==> src/rtl/demux_pkg.sv <==
// Shared constants and types for the 1-to-4 serial demux/deserializer.
package demux_pkg;

    localparam int unsigned NUM_CH        = 4;
    localparam int unsigned DEFAULT_WIDTH = 4;

    typedef logic [1:0] ch_idx_t;

    typedef enum logic [1:0] {
        EMPTY = 2'd0,
        HOLD  = 2'd1,
        STALL = 2'd2
    } lane_state_t;

endpackage

==> src/rtl/demux_lane.sv <==
// One channel: MSB-first serial deserializer plus a holding register with
// valid/ack handshake and a stall indication for the final bit of a word.
module demux_lane
    import demux_pkg::*;
#(
    parameter int unsigned WIDTH = DEFAULT_WIDTH
) (
    input  logic             clk,
    input  logic             rst,
    input  logic             shift_en,
    input  logic             bit_in,
    input  logic             ack,
    output logic [WIDTH-1:0] word,
    output logic             valid,
    output logic             ready_c
);

    localparam int unsigned      CNT_W = (WIDTH > 1) ? $clog2(WIDTH) : 1;
    localparam logic [CNT_W-1:0] LAST  = CNT_W'(WIDTH - 1);

    lane_state_t      state_q, state_d;
    logic [WIDTH-2:0] shift_q, shift_d;
    logic [CNT_W-1:0] cnt_q, cnt_d;
    logic [WIDTH-1:0] word_q, word_d;
    logic [WIDTH-1:0] nxt_word;
    logic             complete;
    logic             valid_d;

    // Register stage: everything observable comes straight from flops.
    always_ff @(posedge clk) begin
        if (rst) begin
            state_q <= EMPTY;
            shift_q <= '0;
            cnt_q   <= '0;
            word_q  <= '0;
        end else begin
            state_q <= state_d;
            shift_q <= shift_d;
            cnt_q   <= cnt_d;
            word_q  <= word_d;
        end
    end

    // Next-state: a completing bit wins over an ack of the previous word.
    always_comb begin
        state_d  = state_q;
        shift_d  = shift_q;
        cnt_d    = cnt_q;
        word_d   = word_q;
        nxt_word = {shift_q, bit_in};
        complete = shift_en && (cnt_q == LAST);
        valid_d  = (state_q != EMPTY);

        if (shift_en) begin
            shift_d = nxt_word[WIDTH-2:0];
            cnt_d   = complete ? '0 : cnt_q + CNT_W'(1);
        end

        if (complete) begin
            word_d  = nxt_word;
            valid_d = 1'b1;
        end else if ((state_q != EMPTY) && ack) begin
            valid_d = 1'b0;
        end

        if (!valid_d) begin
            state_d = EMPTY;
        end else if (cnt_d == LAST) begin
            state_d = STALL;
        end else begin
            state_d = HOLD;
        end
    end

    assign word    = word_q;
    assign valid   = (state_q != EMPTY);
    assign ready_c = !((state_q == STALL) && !ack);

endmodule

==> src/rtl/demux_1x4_deser.sv <==
// 1-to-4 serial demultiplexer: routes accepted bits to the selected lane's
// deserializer; in_ready reflects whether that lane can take the bit now.
module demux_1x4_deser
    import demux_pkg::*;
#(
    parameter int unsigned WIDTH = DEFAULT_WIDTH
) (
    input  logic                    clk,
    input  logic                    rst,
    input  logic                    I,
    input  logic                    in_valid,
    input  logic                    Sel0,
    input  logic                    Sel1,
    output logic                    in_ready,
    output logic [4*WIDTH-1:0]      out_data,
    output logic [NUM_CH-1:0]       out_valid,
    input  logic [NUM_CH-1:0]       out_ack
);

    ch_idx_t           sel;
    logic [NUM_CH-1:0] lane_ready;
    logic              accept;

    assign sel      = {Sel1, Sel0};
    assign in_ready = lane_ready[sel];
    assign accept   = in_valid && in_ready;

    for (genvar n = 0; n < NUM_CH; n++) begin : g_lane
        demux_lane #(
            .WIDTH(WIDTH)
        ) u_lane (
            .clk     (clk),
            .rst     (rst),
            .shift_en(accept && (sel == ch_idx_t'(n))),
            .bit_in  (I),
            .ack     (out_ack[n]),
            .word    (out_data[n*WIDTH +: WIDTH]),
            .valid   (out_valid[n]),
            .ready_c (lane_ready[n])
        );
    end

endmodule

==> config.mk <==
export PLATFORM = asap7
export DESIGN_NAME = demux_1x4_deser
export DESIGN_NICKNAME = d
export VERILOG_FILES = /design/src/rtl/demux_pkg.sv /design/src/rtl/demux_lane.sv /design/src/rtl/demux_1x4_deser.sv
export SDC_FILE = /design/constraint.sdc
export NUM_CORES = 1
export LEC_CHECK = 0
export BUFFER_PORTS_ARGS = -buffer_cell BUFx2_ASAP7_75t_R
export CAP_MARGIN = 5
export CORE_AREA = 1 1 8.6 8.8
export CORNER = BC
export CTS_CLUSTER_SIZE = 20
export DETAILED_ROUTE_END_ITERATION = 10
export DIE_AREA = 0 0 9.6 9.8
export GPL_ROUTABILITY_DRIVEN = 0
export GPL_TIMING_DRIVEN = 1
export PLACE_DENSITY = 0.79
export SYNTH_ARGS = -nofsm -noshare
export SYNTH_HDL_FRONTEND = slang
export SYNTH_SLANG_ARGS = --single-unit
export TNS_END_PERCENT = 5
==> constraint.sdc <==
# times in ps, capacitances in fF
create_clock -name clk -period 155 [get_ports clk]
set_input_delay 7.75 -clock clk [delete_from_list [all_inputs] [get_ports clk]]
set_output_delay 7.75 -clock clk [all_outputs]
set_load 1 [all_outputs]
# Word level (Yosys, flattened, before mapping)
# Cells that the tools add are included.
# classes
mux	22
n_addsub	4
magnitude_cmp	1
reduce_logical	34
n_eq_ne	15
n_bitwise	4
# ops
op	n
2-bit equality test (second input constant)	14
2-bit 2-to-1 mux	12
1-bit logical AND	17
1-bit 2-to-1 mux	9
2-bit by 1-bit adder with 2-bit output (second input constant)	4
1-bit logical NOT	8
2-bit nonzero test	4
2-bit OR reduction	4
1-bit inverter	4
2-bit by 3-bit less-than comparator with 1-bit output (second input constant)	1
1-bit binary-select mux with 2-bit select	1
2-bit by 1-bit equality test with 1-bit output (second input constant)	1
2-bit logical NOT	1
# word_totals
ff_bits	44
output_inout_bits	21
word_cells	96

# Longest topological paths before layout
# Gate-level depths: netlist of the first run.
# depth
depth_word	12
mapped_depth	7

# By module
# Synthesis of the first run repeated with hierarchy kept, for this count alone.
# unflattened
hier_cells	221
hier_area_um2	29.699
# by_module_without_submodules
module	seq_area_each_um2	area_each_um2	instances	cells_per_inst
demux_lane	3.208	7.130	4	52
demux_1x4_deser	0.000	1.181	1	13

# Worst setup path before layout of the first run
# Ideal clock, no wire load.
# synth_timing
kind	reg2reg
start	register g_lane[2].u_lane.cnt_q[1]
end	register g_lane[2].u_lane.word_q[0]
setup_ps	10.1
synth_period_minus_slack_ps	168.5
n_path_buf	1
path_slack_ps	-13.5
required_time_ps	144.9
stages_incl_launch_ff	6
arrival_ps	158.4
path_cell_list	DFFHQNx1 OR2x2 OR5x1 BUFx6f OR2x2 OA211x2
# synth_via
elab_chain_len	2
# synth_lines
element	line	text
start, declared	demux_lane.sv:23	logic [CNT_W-1:0] cnt_q, cnt_d;
start signal, assigned	demux_lane.sv:39	cnt_q <= cnt_d;
2-bit equality test	demux_lane.sv:51	complete = shift_en && (cnt_q == LAST);
1-bit logical AND	demux_lane.sv:51	
end signal, assigned	demux_lane.sv:40	word_q <= word_d;
end, declared	demux_lane.sv:24	logic [WIDTH-1:0] word_q, word_d;
# No other way between the ends.
# A chain may end at the register's enable or synchronous reset.

# Worst setup path in the final report of the first run
# layout_timing
start	register g_lane[1].u_lane.state_q[0]
end	output in_ready
# layout_via
elab_chain_len	5
# layout_lines
element	line	text
start, declared	demux_lane.sv:21	lane_state_t state_q, state_d;
start signal, assigned	demux_lane.sv:37	state_q <= state_d;
2-bit equality test	demux_lane.sv:77	assign ready_c = !((state_q == STALL) && !ack);
1-bit logical AND	demux_lane.sv:77	
1-bit logical NOT	demux_lane.sv:77	
1-bit binary-select mux with 2-bit select	demux_1x4_deser.sv:25	assign in_ready = lane_ready[sel];
1-bit 2-to-1 mux (not written as such)	demux_1x4_deser.sv:25	
end, declared	demux_1x4_deser.sv:14	output logic in_ready,
# No other way between the ends. The select of a mux whose other input is x is not followed.

==> reports/summary.txt, run 1 <==
largest net degree at the start of global routing = 18
Reg clk slew, reported paths = 31 ps
Nets = 302
Finished Layout Cells = 349
Root Driver = BUFx2
share of the yosys chip area belonging to registers = 0.440
All-Layer GR Usage = 0.0709
top cell type's share of synthesized area = 0.440
Net Count, Synth = 239
crit-path max FO = 2
Mean Syn Cell Area = 0.127 um^2
Synth Register Bits = 44
Overflow after GRT = 0
initial core utilization = 0.511
first-pass GRT wire length = 865 um
Layout Skew = 4.82 ps
P_leak = 25.4 nW
crit share post-route = 1.18
DP HPWL = 371 um
Final Critical Period = 183 ps
Horiz. Die Dim = 9.60 um
Cells after DPL = 329
failing checks = setup timing
n_diodes = 0
area of the multi-input gates = 13.4 um^2
Cell Pwr Density = 20,100 mW/mm^2
cell taking the most area after synthesis = DFFHQNx1
RSZ-0062 raised after global routing = yes
Hold Vio Cnt, Final = 0
M3 Wirelength = 252 um
Simple-Gate Fraction of Synth Area = 0.228
core outline area = 57.2 um^2
# rows = 28
clock sinks = 44
Max Slew Vio Count = 0
xor/xnor share of the synthesized area = 0.0165
Synth Flop Type = DFFHQNx1
initial drt markers = 47
CTS Buf Count = 5
Synth Warn # = 1
M2 wire length = 189 um
Worst VDD drop = 0.00460 V
filler cell count = 315
Reg-to-Reg Start = g_lane[2].u_lane.state_q[1]
Yosys cell types = 26
htree depth = 2
vias per cell = 6.18
fraction of layout cells with a size suffix above 1 = 0.457
worst-margin pin slew = 41.7 ps
startpoint types = register
worst slack, placed = -3.45 ps
compound-gate portion of the synthesized area = 0.207
Max transition margin = 0.870
post-synthesis cell area = 29.2 um^2
Critical Path RT = 147 ps
crit path from = g_lane[1].u_lane.state_q[0]
Post-Syn Instances = 229
IO Pins = 31
final setup fails = 15
Worst Min Path Start = out_ack[2]
CP Data Arrival Time = 175 ps
Critical Path Sink Type = output pin
area grow syn2layout = 23.7%
Commonest cells post-synth = DFFHQNx1 (44), INVx1 (44), OA211x2 (30)
FFs w/ async S/R, synth = 0
Die ar. = 94.1 um^2
Final Worst Setup Slack = -27.9 ps
final hold slack = 3.07 ps
DRT Wirelength = 503 um
max_cap viols = 0
die height = 9.80 um
final antenna-violating net count = 0
DRC Markers = 0
DR WL/cell = 1.44 um
crit path kind = reg2out
Clock Latency Late Sink = 43 ps
CTS tree = built
CTS Buffer Depth = 2
router iterations before antenna repair = 2
path type of the worst min-delay path = in2reg
adder-cell share of the synthesized area = 0
Fmax = 5470 MHz
Final Power = 0.724 mW
largest family of logic cells by synthesized area = simple AND/OR/NAND/NOR gates
port bufs = 30
M4 wire length = 46 um
status = finished with violations
Register Area = 12.8 um^2
via count = 2,158
top cells by area, synth = DFFHQNx1 (44%), OA211x2 (12%), NAND2x1 (8.1%), INVx1 (6.6%), AO21x1 (4.5%)
number of global-route vias before repair = 2,073
-- cell usage in the layout, fill, tap and decap left out, types with 2 or more instances in the layout --
cell type	synthesis	routed
XNOR2x2	3	3
OA211x2	30	30
INVx3	0	3
AOI21x1	3	3
BUFx2	8	41
NOR2x1	7	7
AND3x1	7	7
OR4x2	5	5
OR2x2	6	6
BUFx6f	2	2
BUFx3	3	31
AO21x1	15	15
AOI211x1	2	2
OA21x2	3	3
OR3x1	6	6
AND2x2	2	2
NAND2x1	27	26
DFFHQNx1	44	43
AND4x2	3	3
AND5x1	3	3
INVx1	44	44
-- cell families (layout without fill, tap and decap cells) --
| group | count (synthesis) | in the layout |
|---|---|---|
| xor+xnor | 3 | 3 |
| compound gates | 55 | 55 |
| simple gates | 69 | 69 |
| buf+inv | 58 | 122 |
| flops | 44 | 44 |
-- final timing paths --
path / end / slack [ps] / cells past startpoint
min reg2reg: g_lane[0].u_lane.state_q[1] / 42 / 2
max reg2reg: g_lane[2].u_lane.word[2] / -7 / 6
max: in_ready / -28 / 5
min: g_lane[2].u_lane.state_q[0] / 3 / 4
-- area by class of cell --
cell class,count,area share
clock buffers,5,0.0101
repair buffers,69,0.156
clock inverters,3,0.00606
multi-input cells,127,0.371
inverters,45,0.0561
well taps,56,0.0452
flip-flops and latches,44,0.356
-- metrics by stage --
stage,TNS (ps),utilization,cell area [um^2]
floorplan,-59.4,-,29.2
global placement,-5.33,0.601,34.4
detailed placement,-9.27,0.601,34.4
CTS,-65.8,0.630,36.0
global route,-168,0.632,36.1
finish,-74.7,0.632,36.1
-- critical path, cell delays in order (launching register included) --
cell,delay [ps]
DFFHQNx1,44
INVx1,7
OR4x2,32
AND2x2,15
AO32x1,22
BUFx3,14
-- flip-flops by register name, summed over array words and instances (netlist names) --
name                   count
g_lane.u_lane.shift_q     12
g_lane.u_lane.state_q      8
g_lane.u_lane.word        16
g_lane.u_lane.cnt_q        8
-- where the power goes --
part	total (mW)	switching (mW)	internal (mW)
clock network	0.205	0.149	0.0554
registers	0.442	0.00481	0.437
logic	0.0774	0.0390	0.0384
total	0.724	0.193	0.531
-- routing by layer --
metal,track usage,share of wire,vias to the layer above
M1,-,-,884
M2,0.149,0.38,1159
M3,0.143,0.50,93
M4,0.0313,0.091,22
M5,0.0223,0.030,0
M6,0,0,0
M7,0,0,-
-- what timing repair did --
item,CTS,global route
resized for setup,3,0
pin swaps,9,3
endpoints found under the setup margin,7,29
cloned,0,0
setup buffers,5,0
hold buffers,6,1
hold endpoints to repair,15,1
Power figures use the tool's default switching activity.
==> inputs of run 2 (changes only) <==
--- a/config.mk
+++ b/config.mk
@@ -9,3 +9,3 @@
 export CAP_MARGIN = 5
-export CORE_AREA = 1 1 8.6 8.8
+export CORE_AREA = 1 1 8.3 8.5
 export CORNER = BC
@@ -13,6 +13,6 @@
 export DETAILED_ROUTE_END_ITERATION = 10
-export DIE_AREA = 0 0 9.6 9.8
+export DIE_AREA = 0 0 9.3 9.5
 export GPL_ROUTABILITY_DRIVEN = 0
 export GPL_TIMING_DRIVEN = 1
-export PLACE_DENSITY = 0.79
+export PLACE_DENSITY = 0.81
 export SYNTH_ARGS = -nofsm -noshare
==> constraint.sdc (replaced) <==
# times in ps, capacitances in fF
create_clock -name clk -period 210 [get_ports clk]
set_input_delay 31.5 -clock clk [delete_from_list [all_inputs] [get_ports clk]]
set_output_delay 31.5 -clock clk [all_outputs]
set_load 1 [all_outputs]
==> run 2 against run 1 <==
  * The run now ends clean
  * Hold slack improved by 7.7 ps
  * Final area decreased by 7.9%
  * Combinational power decreased by 37%
  * Sequential cell count unchanged
  * Critical endpoint unchanged
==> reports/summary.txt, run 2 (same netlist as run 1, synthesis figures left out) <==
status = finished clean (was finished with violations)
final hold slack = 10.7 ps (was 3.07 ps)
switch share = 0.245 (was 0.267)
register share of total power = 0.615 (was 0.611)
Max Slew Vio Count = 0 (unchanged)
RSZ-0062 raised after global routing = yes (unchanged)
final setup fails = 0 (was 15)
DRC Markers = 0 (unchanged)
internal power = 0.401 mW (was 0.531 mW)
Sw Pwr = 0.130 mW (was 0.193 mW)
Worst Min Path Start = rst (was out_ack[2])
crit path from = g_lane[1].u_lane.state_q[0] (unchanged)
most frequent cells in the layout = INVx1 (44), DFFHQNx1 (44), BUFx2 (36) (was INVx1 (44), DFFHQNx1 (43), BUFx2 (41))
path type of the worst min-delay path = in2reg (unchanged)
IO Pins = 31 (unchanged)
DRT Wirelength = 461 um (was 503 um)
DP HPWL = 339 um (was 371 um)
CP Data Arrival Time = 175 ps (about the same)
Fmax = 4850 MHz
DR WL/cell = 1.45 um (was 1.44 um)
Critical Path Sink Type = output pin (unchanged)
vias per cell = 6.33 (was 6.18)
combinational share of power = 0.091 (was 0.107)
busiest grt layer = M2 (unchanged)
via count = 2,007 (was 2,158)
grt M3 use = 0.131 (was 0.143)
htree depth = 2 (unchanged)
Final Critical Period = 206 ps
Reg clk slew, reported paths = 28 ps (was 31 ps)
Clock Latency Late Sink = 40 ps (was 43 ps)
router iterations before antenna repair = 3 (was 2)
largest net degree at the start of global routing = 21 (was 18)
M4 usage = 0.0276 (was 0.0313)
CTS tree = built (unchanged)
Nets = 272 (was 302)
max reg flops = 16 (unchanged)
CTS Buf Count = 5 (unchanged)
n_diodes = 0 (unchanged)
All-Layer GR Usage = 0.0674 (was 0.0709)
fraction of layout cells with a size suffix above 1 = 0.384 (was 0.457)
Worst VDD drop = 0.00361 V (was 0.00460 V)
area grow syn2layout = 13.9% (was 23.7%)
max_cap viols = 0 (unchanged)
Overflow after GRT = 0 (unchanged)
M2 Use GR = 0.147 (was 0.149)
crit share post-route = 0.982
number of global-route vias before repair = 1,827 (was 2,073)
Cell Pwr Density = 16,000 mW/mm^2 (was 20,100 mW/mm^2)
Horiz. Die Dim = 9.30 um (was 9.60 um)
port bufs = 30 (unchanged)
Max transition margin = 0.828 (was 0.870)
P_leak = 21.5 nW (was 25.4 nW)
core outline area = 52.8 um^2 (was 57.2 um^2)
# rows = 27 (was 28)
Hold Vio Cnt, Final = 0 (unchanged)
Root Driver = BUFx2 (unchanged)
setup TNS = 0 ps (was -74.7 ps)
filler cell count = 291 (was 315)
Critical Path RT = 179 ps (was 147 ps)
initial core utilization = 0.553 (was 0.511)
crit path kind = reg2out (unchanged)
final antenna-violating net count = 0 (unchanged)
Reg-to-Reg Start = g_lane[2].u_lane.state_q[0] (was g_lane[2].u_lane.state_q[1])
first-pass GRT wire length = 772 um (was 865 um)
CTS Buffer Depth = 2 (unchanged)
worst-margin pin slew = 55.1 ps (was 41.7 ps)
Layout Skew = 2.98 ps (was 4.82 ps)
clock power share = 0.293 (was 0.283)
final instance area = 33.2 um^2 (was 36.1 um^2)
startpoint types = register (unchanged)
die height = 9.50 um (was 9.80 um)
Die ar. = 88.4 um^2 (was 94.1 um^2)
initial drt markers = 58 (was 47)
crit-path max FO = 2 (unchanged)
Placed Area = 32.2 um^2 (was 34.4 um^2)
clock sinks = 44 (unchanged)
==> run 2: cell count changes in the layout (fill, tap and decap cells not counted), moves of 2 or more <==
cell	before	now
BUFx2	41	36
INVx3	3	0
BUFx3	31	10
BUFx6f	2	0
==> run 2: through the flow <==
step                      worst slack [ps]  std cells  power [mW]  utilization
after floorplan                       41.5        229       0.378            -
after global placement                25.3        304       0.387        0.610
after detailed placement              22.1        304       0.388        0.610
after CTS                             1.54        315       0.532        0.627
after global routing                 -1.86        317       0.543        0.630
final                                 3.87        317       0.531        0.630
==> run 2: timing repair <==
action	4_1_cts	5_1_grt
setup buffers	3	2
hold buffers	0	0
endpoints found under the setup margin	1	1
resized for setup	0	1
gates cloned	0	0
pin swaps	0	1
==> run 2: cell type report <==
type / count / area (um^2) / share of cell area
flip-flops and latches: 44 / 12.8 / 0.386
clock buffers: 8 / 0.627 / 0.0189
inverters: 45 / 2.03 / 0.0610
multi-input cells: 127 / 13.2 / 0.397
well taps: 54 / 1.57 / 0.0474
repair buffers: 39 / 2.99 / 0.0899
==> run 2: worst paths after layout <==
check	end	slack, ps	depth (start not counted)
max	in_ready	4	5
min	g_lane[0].u_lane.state_q[0]	11	2
max reg2reg	g_lane[2].u_lane.cnt_q[0]	38	5
min reg2reg	g_lane[0].u_lane.state_q[1]	43	2
==> run 2: metal layers <==
layer,wire length [um],share of wire,up-vias
M2,184,0.40,1072
M4,38,0.082,24
M3,223,0.48,85
M1,-,-,826
M6,0,0,0
M7,0,0,-
M5,15,0.033,0
==> run 2: worst max-delay path: stages, from the launching register on <==
cell and delay, ps:
DFFHQNx1 43, INVx1 7, OR4x2 33, AND2x2 17, AO32x1 22, BUFx3 14
==> run 2: power groups by stage <==
stage	clock network, mW	logic, mW	registers, mW
floorplan	0	0.0380	0.340
global placement	0	0.0478	0.339
detailed placement	0	0.0482	0.339
CTS	0.157	0.0484	0.327
global route	0.165	0.0508	0.327
finish	0.156	0.0486	0.327
==> inputs of run 3 (changes only) <==
- BUFFER_PORTS_ARGS: -buffer_cell BUFx2_ASAP7_75t_R -> unset
- CORE_AREA: 1 1 8.3 8.5 -> 1 1 8 8.2
- DIE_AREA: 0 0 9.3 9.5 -> 0 0 9 9.2
- DONT_BUFFER_PORTS: unset -> 1
==> run 3 against run 2 <==
  * Combinational power fell by 13%
  * Global-route usage grew 0.63 points
  * Via count decreased by 6.3%
  * Clock skew increased by 1.6 ps
  * Critical endpoint unchanged
==> reports/summary.txt, run 3 (same netlist as run 1, synthesis figures left out) <==
CTS tree = built (unchanged)
Sw Pwr = 0.131 mW (was 0.130 mW)
final hold slack = 4.92 ps (was 10.7 ps)
router iterations before antenna repair = 3 (unchanged)
Horiz. Die Dim = 9 um (was 9.30 um)
final antenna-violating net count = 0 (unchanged)
startpoint types = register (unchanged)
Final Critical Period = 200 ps (was 206 ps)
All-Layer GR Usage = 0.0737 (was 0.0674)
Critical Path RT = 179 ps (about the same)
Critical Path Sink Type = output pin (unchanged)
clock power share = 0.325 (was 0.293)
final instance area = 30.9 um^2 (was 33.2 um^2)
DR WL/cell = 1.68 um (was 1.45 um)
Max Slew Vio Count = 0 (unchanged)
status = finished clean (unchanged)
Placed Area = 29.9 um^2 (was 32.2 um^2)
combinational share of power = 0.077 (was 0.091)
internal power = 0.416 mW (was 0.401 mW)
die height = 9.20 um (was 9.50 um)
DRC Markers = 0 (unchanged)
via count = 1,880 (was 2,007)
Nets = 239 (was 272)
vias per cell = 6.67 (was 6.33)
Layout Skew = 4.56 ps (was 2.98 ps)
area of the multi-input gates = 13.2 um^2 (unchanged)
max_cap viols = 0 (unchanged)
Overflow after GRT = 0 (unchanged)
htree depth = 2 (unchanged)
Cell Pwr Density = 17,700 mW/mm^2 (was 16,000 mW/mm^2)
Fmax = 4990 MHz (was 4850 MHz)
Root Driver = BUFx2 (unchanged)
crit share post-route = 0.954 (was 0.982)
Max transition margin = 0.778 (was 0.828)
IO Pins = 31 (unchanged)
filler cell count = 271 (was 291)
CP peak stage delay = 47 ps (was 43 ps)
first-pass GRT wire length = 771 um (was 772 um)
area grow syn2layout = 5.69% (was 13.9%)
Register Area = 12.8 um^2 (unchanged)
DP HPWL = 329 um (was 339 um)
CP max-delay cell = DFFHQNx1 (unchanged)
CP Cell Sequence = INVx1 -> OR4x2 -> AND2x2 -> AO32x1 (was INVx1 -> OR4x2 -> AND2x2 -> AO32x1 -> BUFx3)
core outline area = 48.9 um^2 (was 52.8 um^2)
# rows = 26 (was 27)
P_leak = 19.1 nW (was 21.5 nW)
Reg clk slew, reported paths = 30 ps (was 28 ps)
crit path kind = reg2out (unchanged)
Worst path depth = 4 (was 5)
initial core utilization = 0.597 (was 0.553)
largest net degree at the start of global routing = 19 (was 21)
CTS Buf Count = 5 (unchanged)
Hold Vio Cnt, Final = 0 (unchanged)
setup TNS = 0 ps (unchanged)
Clock Latency Late Sink = 41 ps (was 40 ps)
initial drt markers = 35 (was 58)
fraction of layout cells with a size suffix above 1 = 0.296 (was 0.384)
max reg flops = 16 (unchanged)
path type of the worst min-delay path = in2reg (unchanged)
Die ar. = 82.8 um^2 (was 88.4 um^2)
Hold Path Stages = 3 (was 2)
CP delay by family, top = simple AND/OR/NAND/NOR gates (unchanged)
crit-path max FO = 3 (was 2)
final setup fails = 0 (unchanged)
Worst VDD drop = 0.00353 V (was 0.00361 V)
register share of total power = 0.598 (was 0.615)
port bufs = 0 (was 30)
RSZ-0062 raised after global routing = no (was yes)
clock sinks = 44 (unchanged)
most frequent cells in the layout = INVx1 (44), DFFHQNx1 (44), OA211x2 (30) (was INVx1 (44), DFFHQNx1 (44), BUFx2 (36))
n_diodes = 0 (unchanged)
DRT Wirelength = 473 um (was 461 um)
Buf/Inv on CP = 1 (was 2)
CTS Buffer Depth = 2 (unchanged)
depth of the worst register-to-register path = 5 (unchanged)
number of global-route vias before repair = 1,722 (was 1,827)
Final Power = 0.547 mW (was 0.531 mW)
CP Data Arrival Time = 169 ps (was 175 ps)
switch share = 0.239 (was 0.245)
worst-margin pin slew = 70.9 ps (was 55.1 ps)
-- run 3: metal layers --
layer	vias up	routed length, um	global-route usage
M5	0	23	0.0295
M2	1006	177	0.160
M1	759	-	-
M7	-	0	0
M4	23	50	0.0372
M6	0	0	0
M3	92	220	0.137
-- run 3: path summary, 6_finish.rpt --
check / startpoint / end / slack, ps
worst max-delay path: g_lane[1].u_lane.state_q[0] / in_ready / 10
worst min-delay path: out_ack[0] / g_lane[0].u_lane.state_q[1] / 5
worst max register to register: g_lane[2].u_lane.state_q[0] / g_lane[2].u_lane.state_q[0] / 39
worst min register to register: g_lane[1].u_lane.cnt_q[1] / g_lane[1].u_lane.cnt_q[1] / 43
-- run 3: worst register-to-register path, delay by kind of cell, from the launching register on --
| family | cells | stage delay, ps |
|---|---|---|
| AOI/OAI and AO/OA | 2 | 38 |
| buffers and inverters | 1 | 9 |
| DFF | 1 | 50 |
| and+or+nand+nor | 2 | 64 |
-- run 3: layout make-up --
type                       instances  area share
timing repair buffer               6      0.0175
inverter                          45      0.0657
tap                               52      0.0491
clock inverter                     1     0.00236
sequential                        44       0.416
multi-input combinational        127       0.428
clock buffer                       7      0.0217
-- run 3: timing repair --
| item | CTS | global route |
|---|---|---|
| hold buffers | 2 | 1 |
| resized for setup | 0 | 0 |
| hold endpoints to repair | 16 | 1 |
| setup buffers | 0 | 0 |
-- run 3: per-stage QoR --
stage	utilization	instances	setup WS, ps
floorplan	-	229	41.5
global placement	0.611	271	39.2
detailed placement	0.611	271	36.3
CTS	0.629	281	7.77
global route	0.631	282	3.34
finish	0.631	282	9.67
-- run 3: power groups by stage --
stage | registers, mW | logic (mW) | clock network, mW
finish | 0.327 | 0.0421 | 0.178
global route | 0.327 | 0.0442 | 0.187
global placement | 0.339 | 0.0380 | 0
detailed placement | 0.339 | 0.0385 | 0
floorplan | 0.340 | 0.0380 | 0
CTS | 0.327 | 0.0417 | 0.179
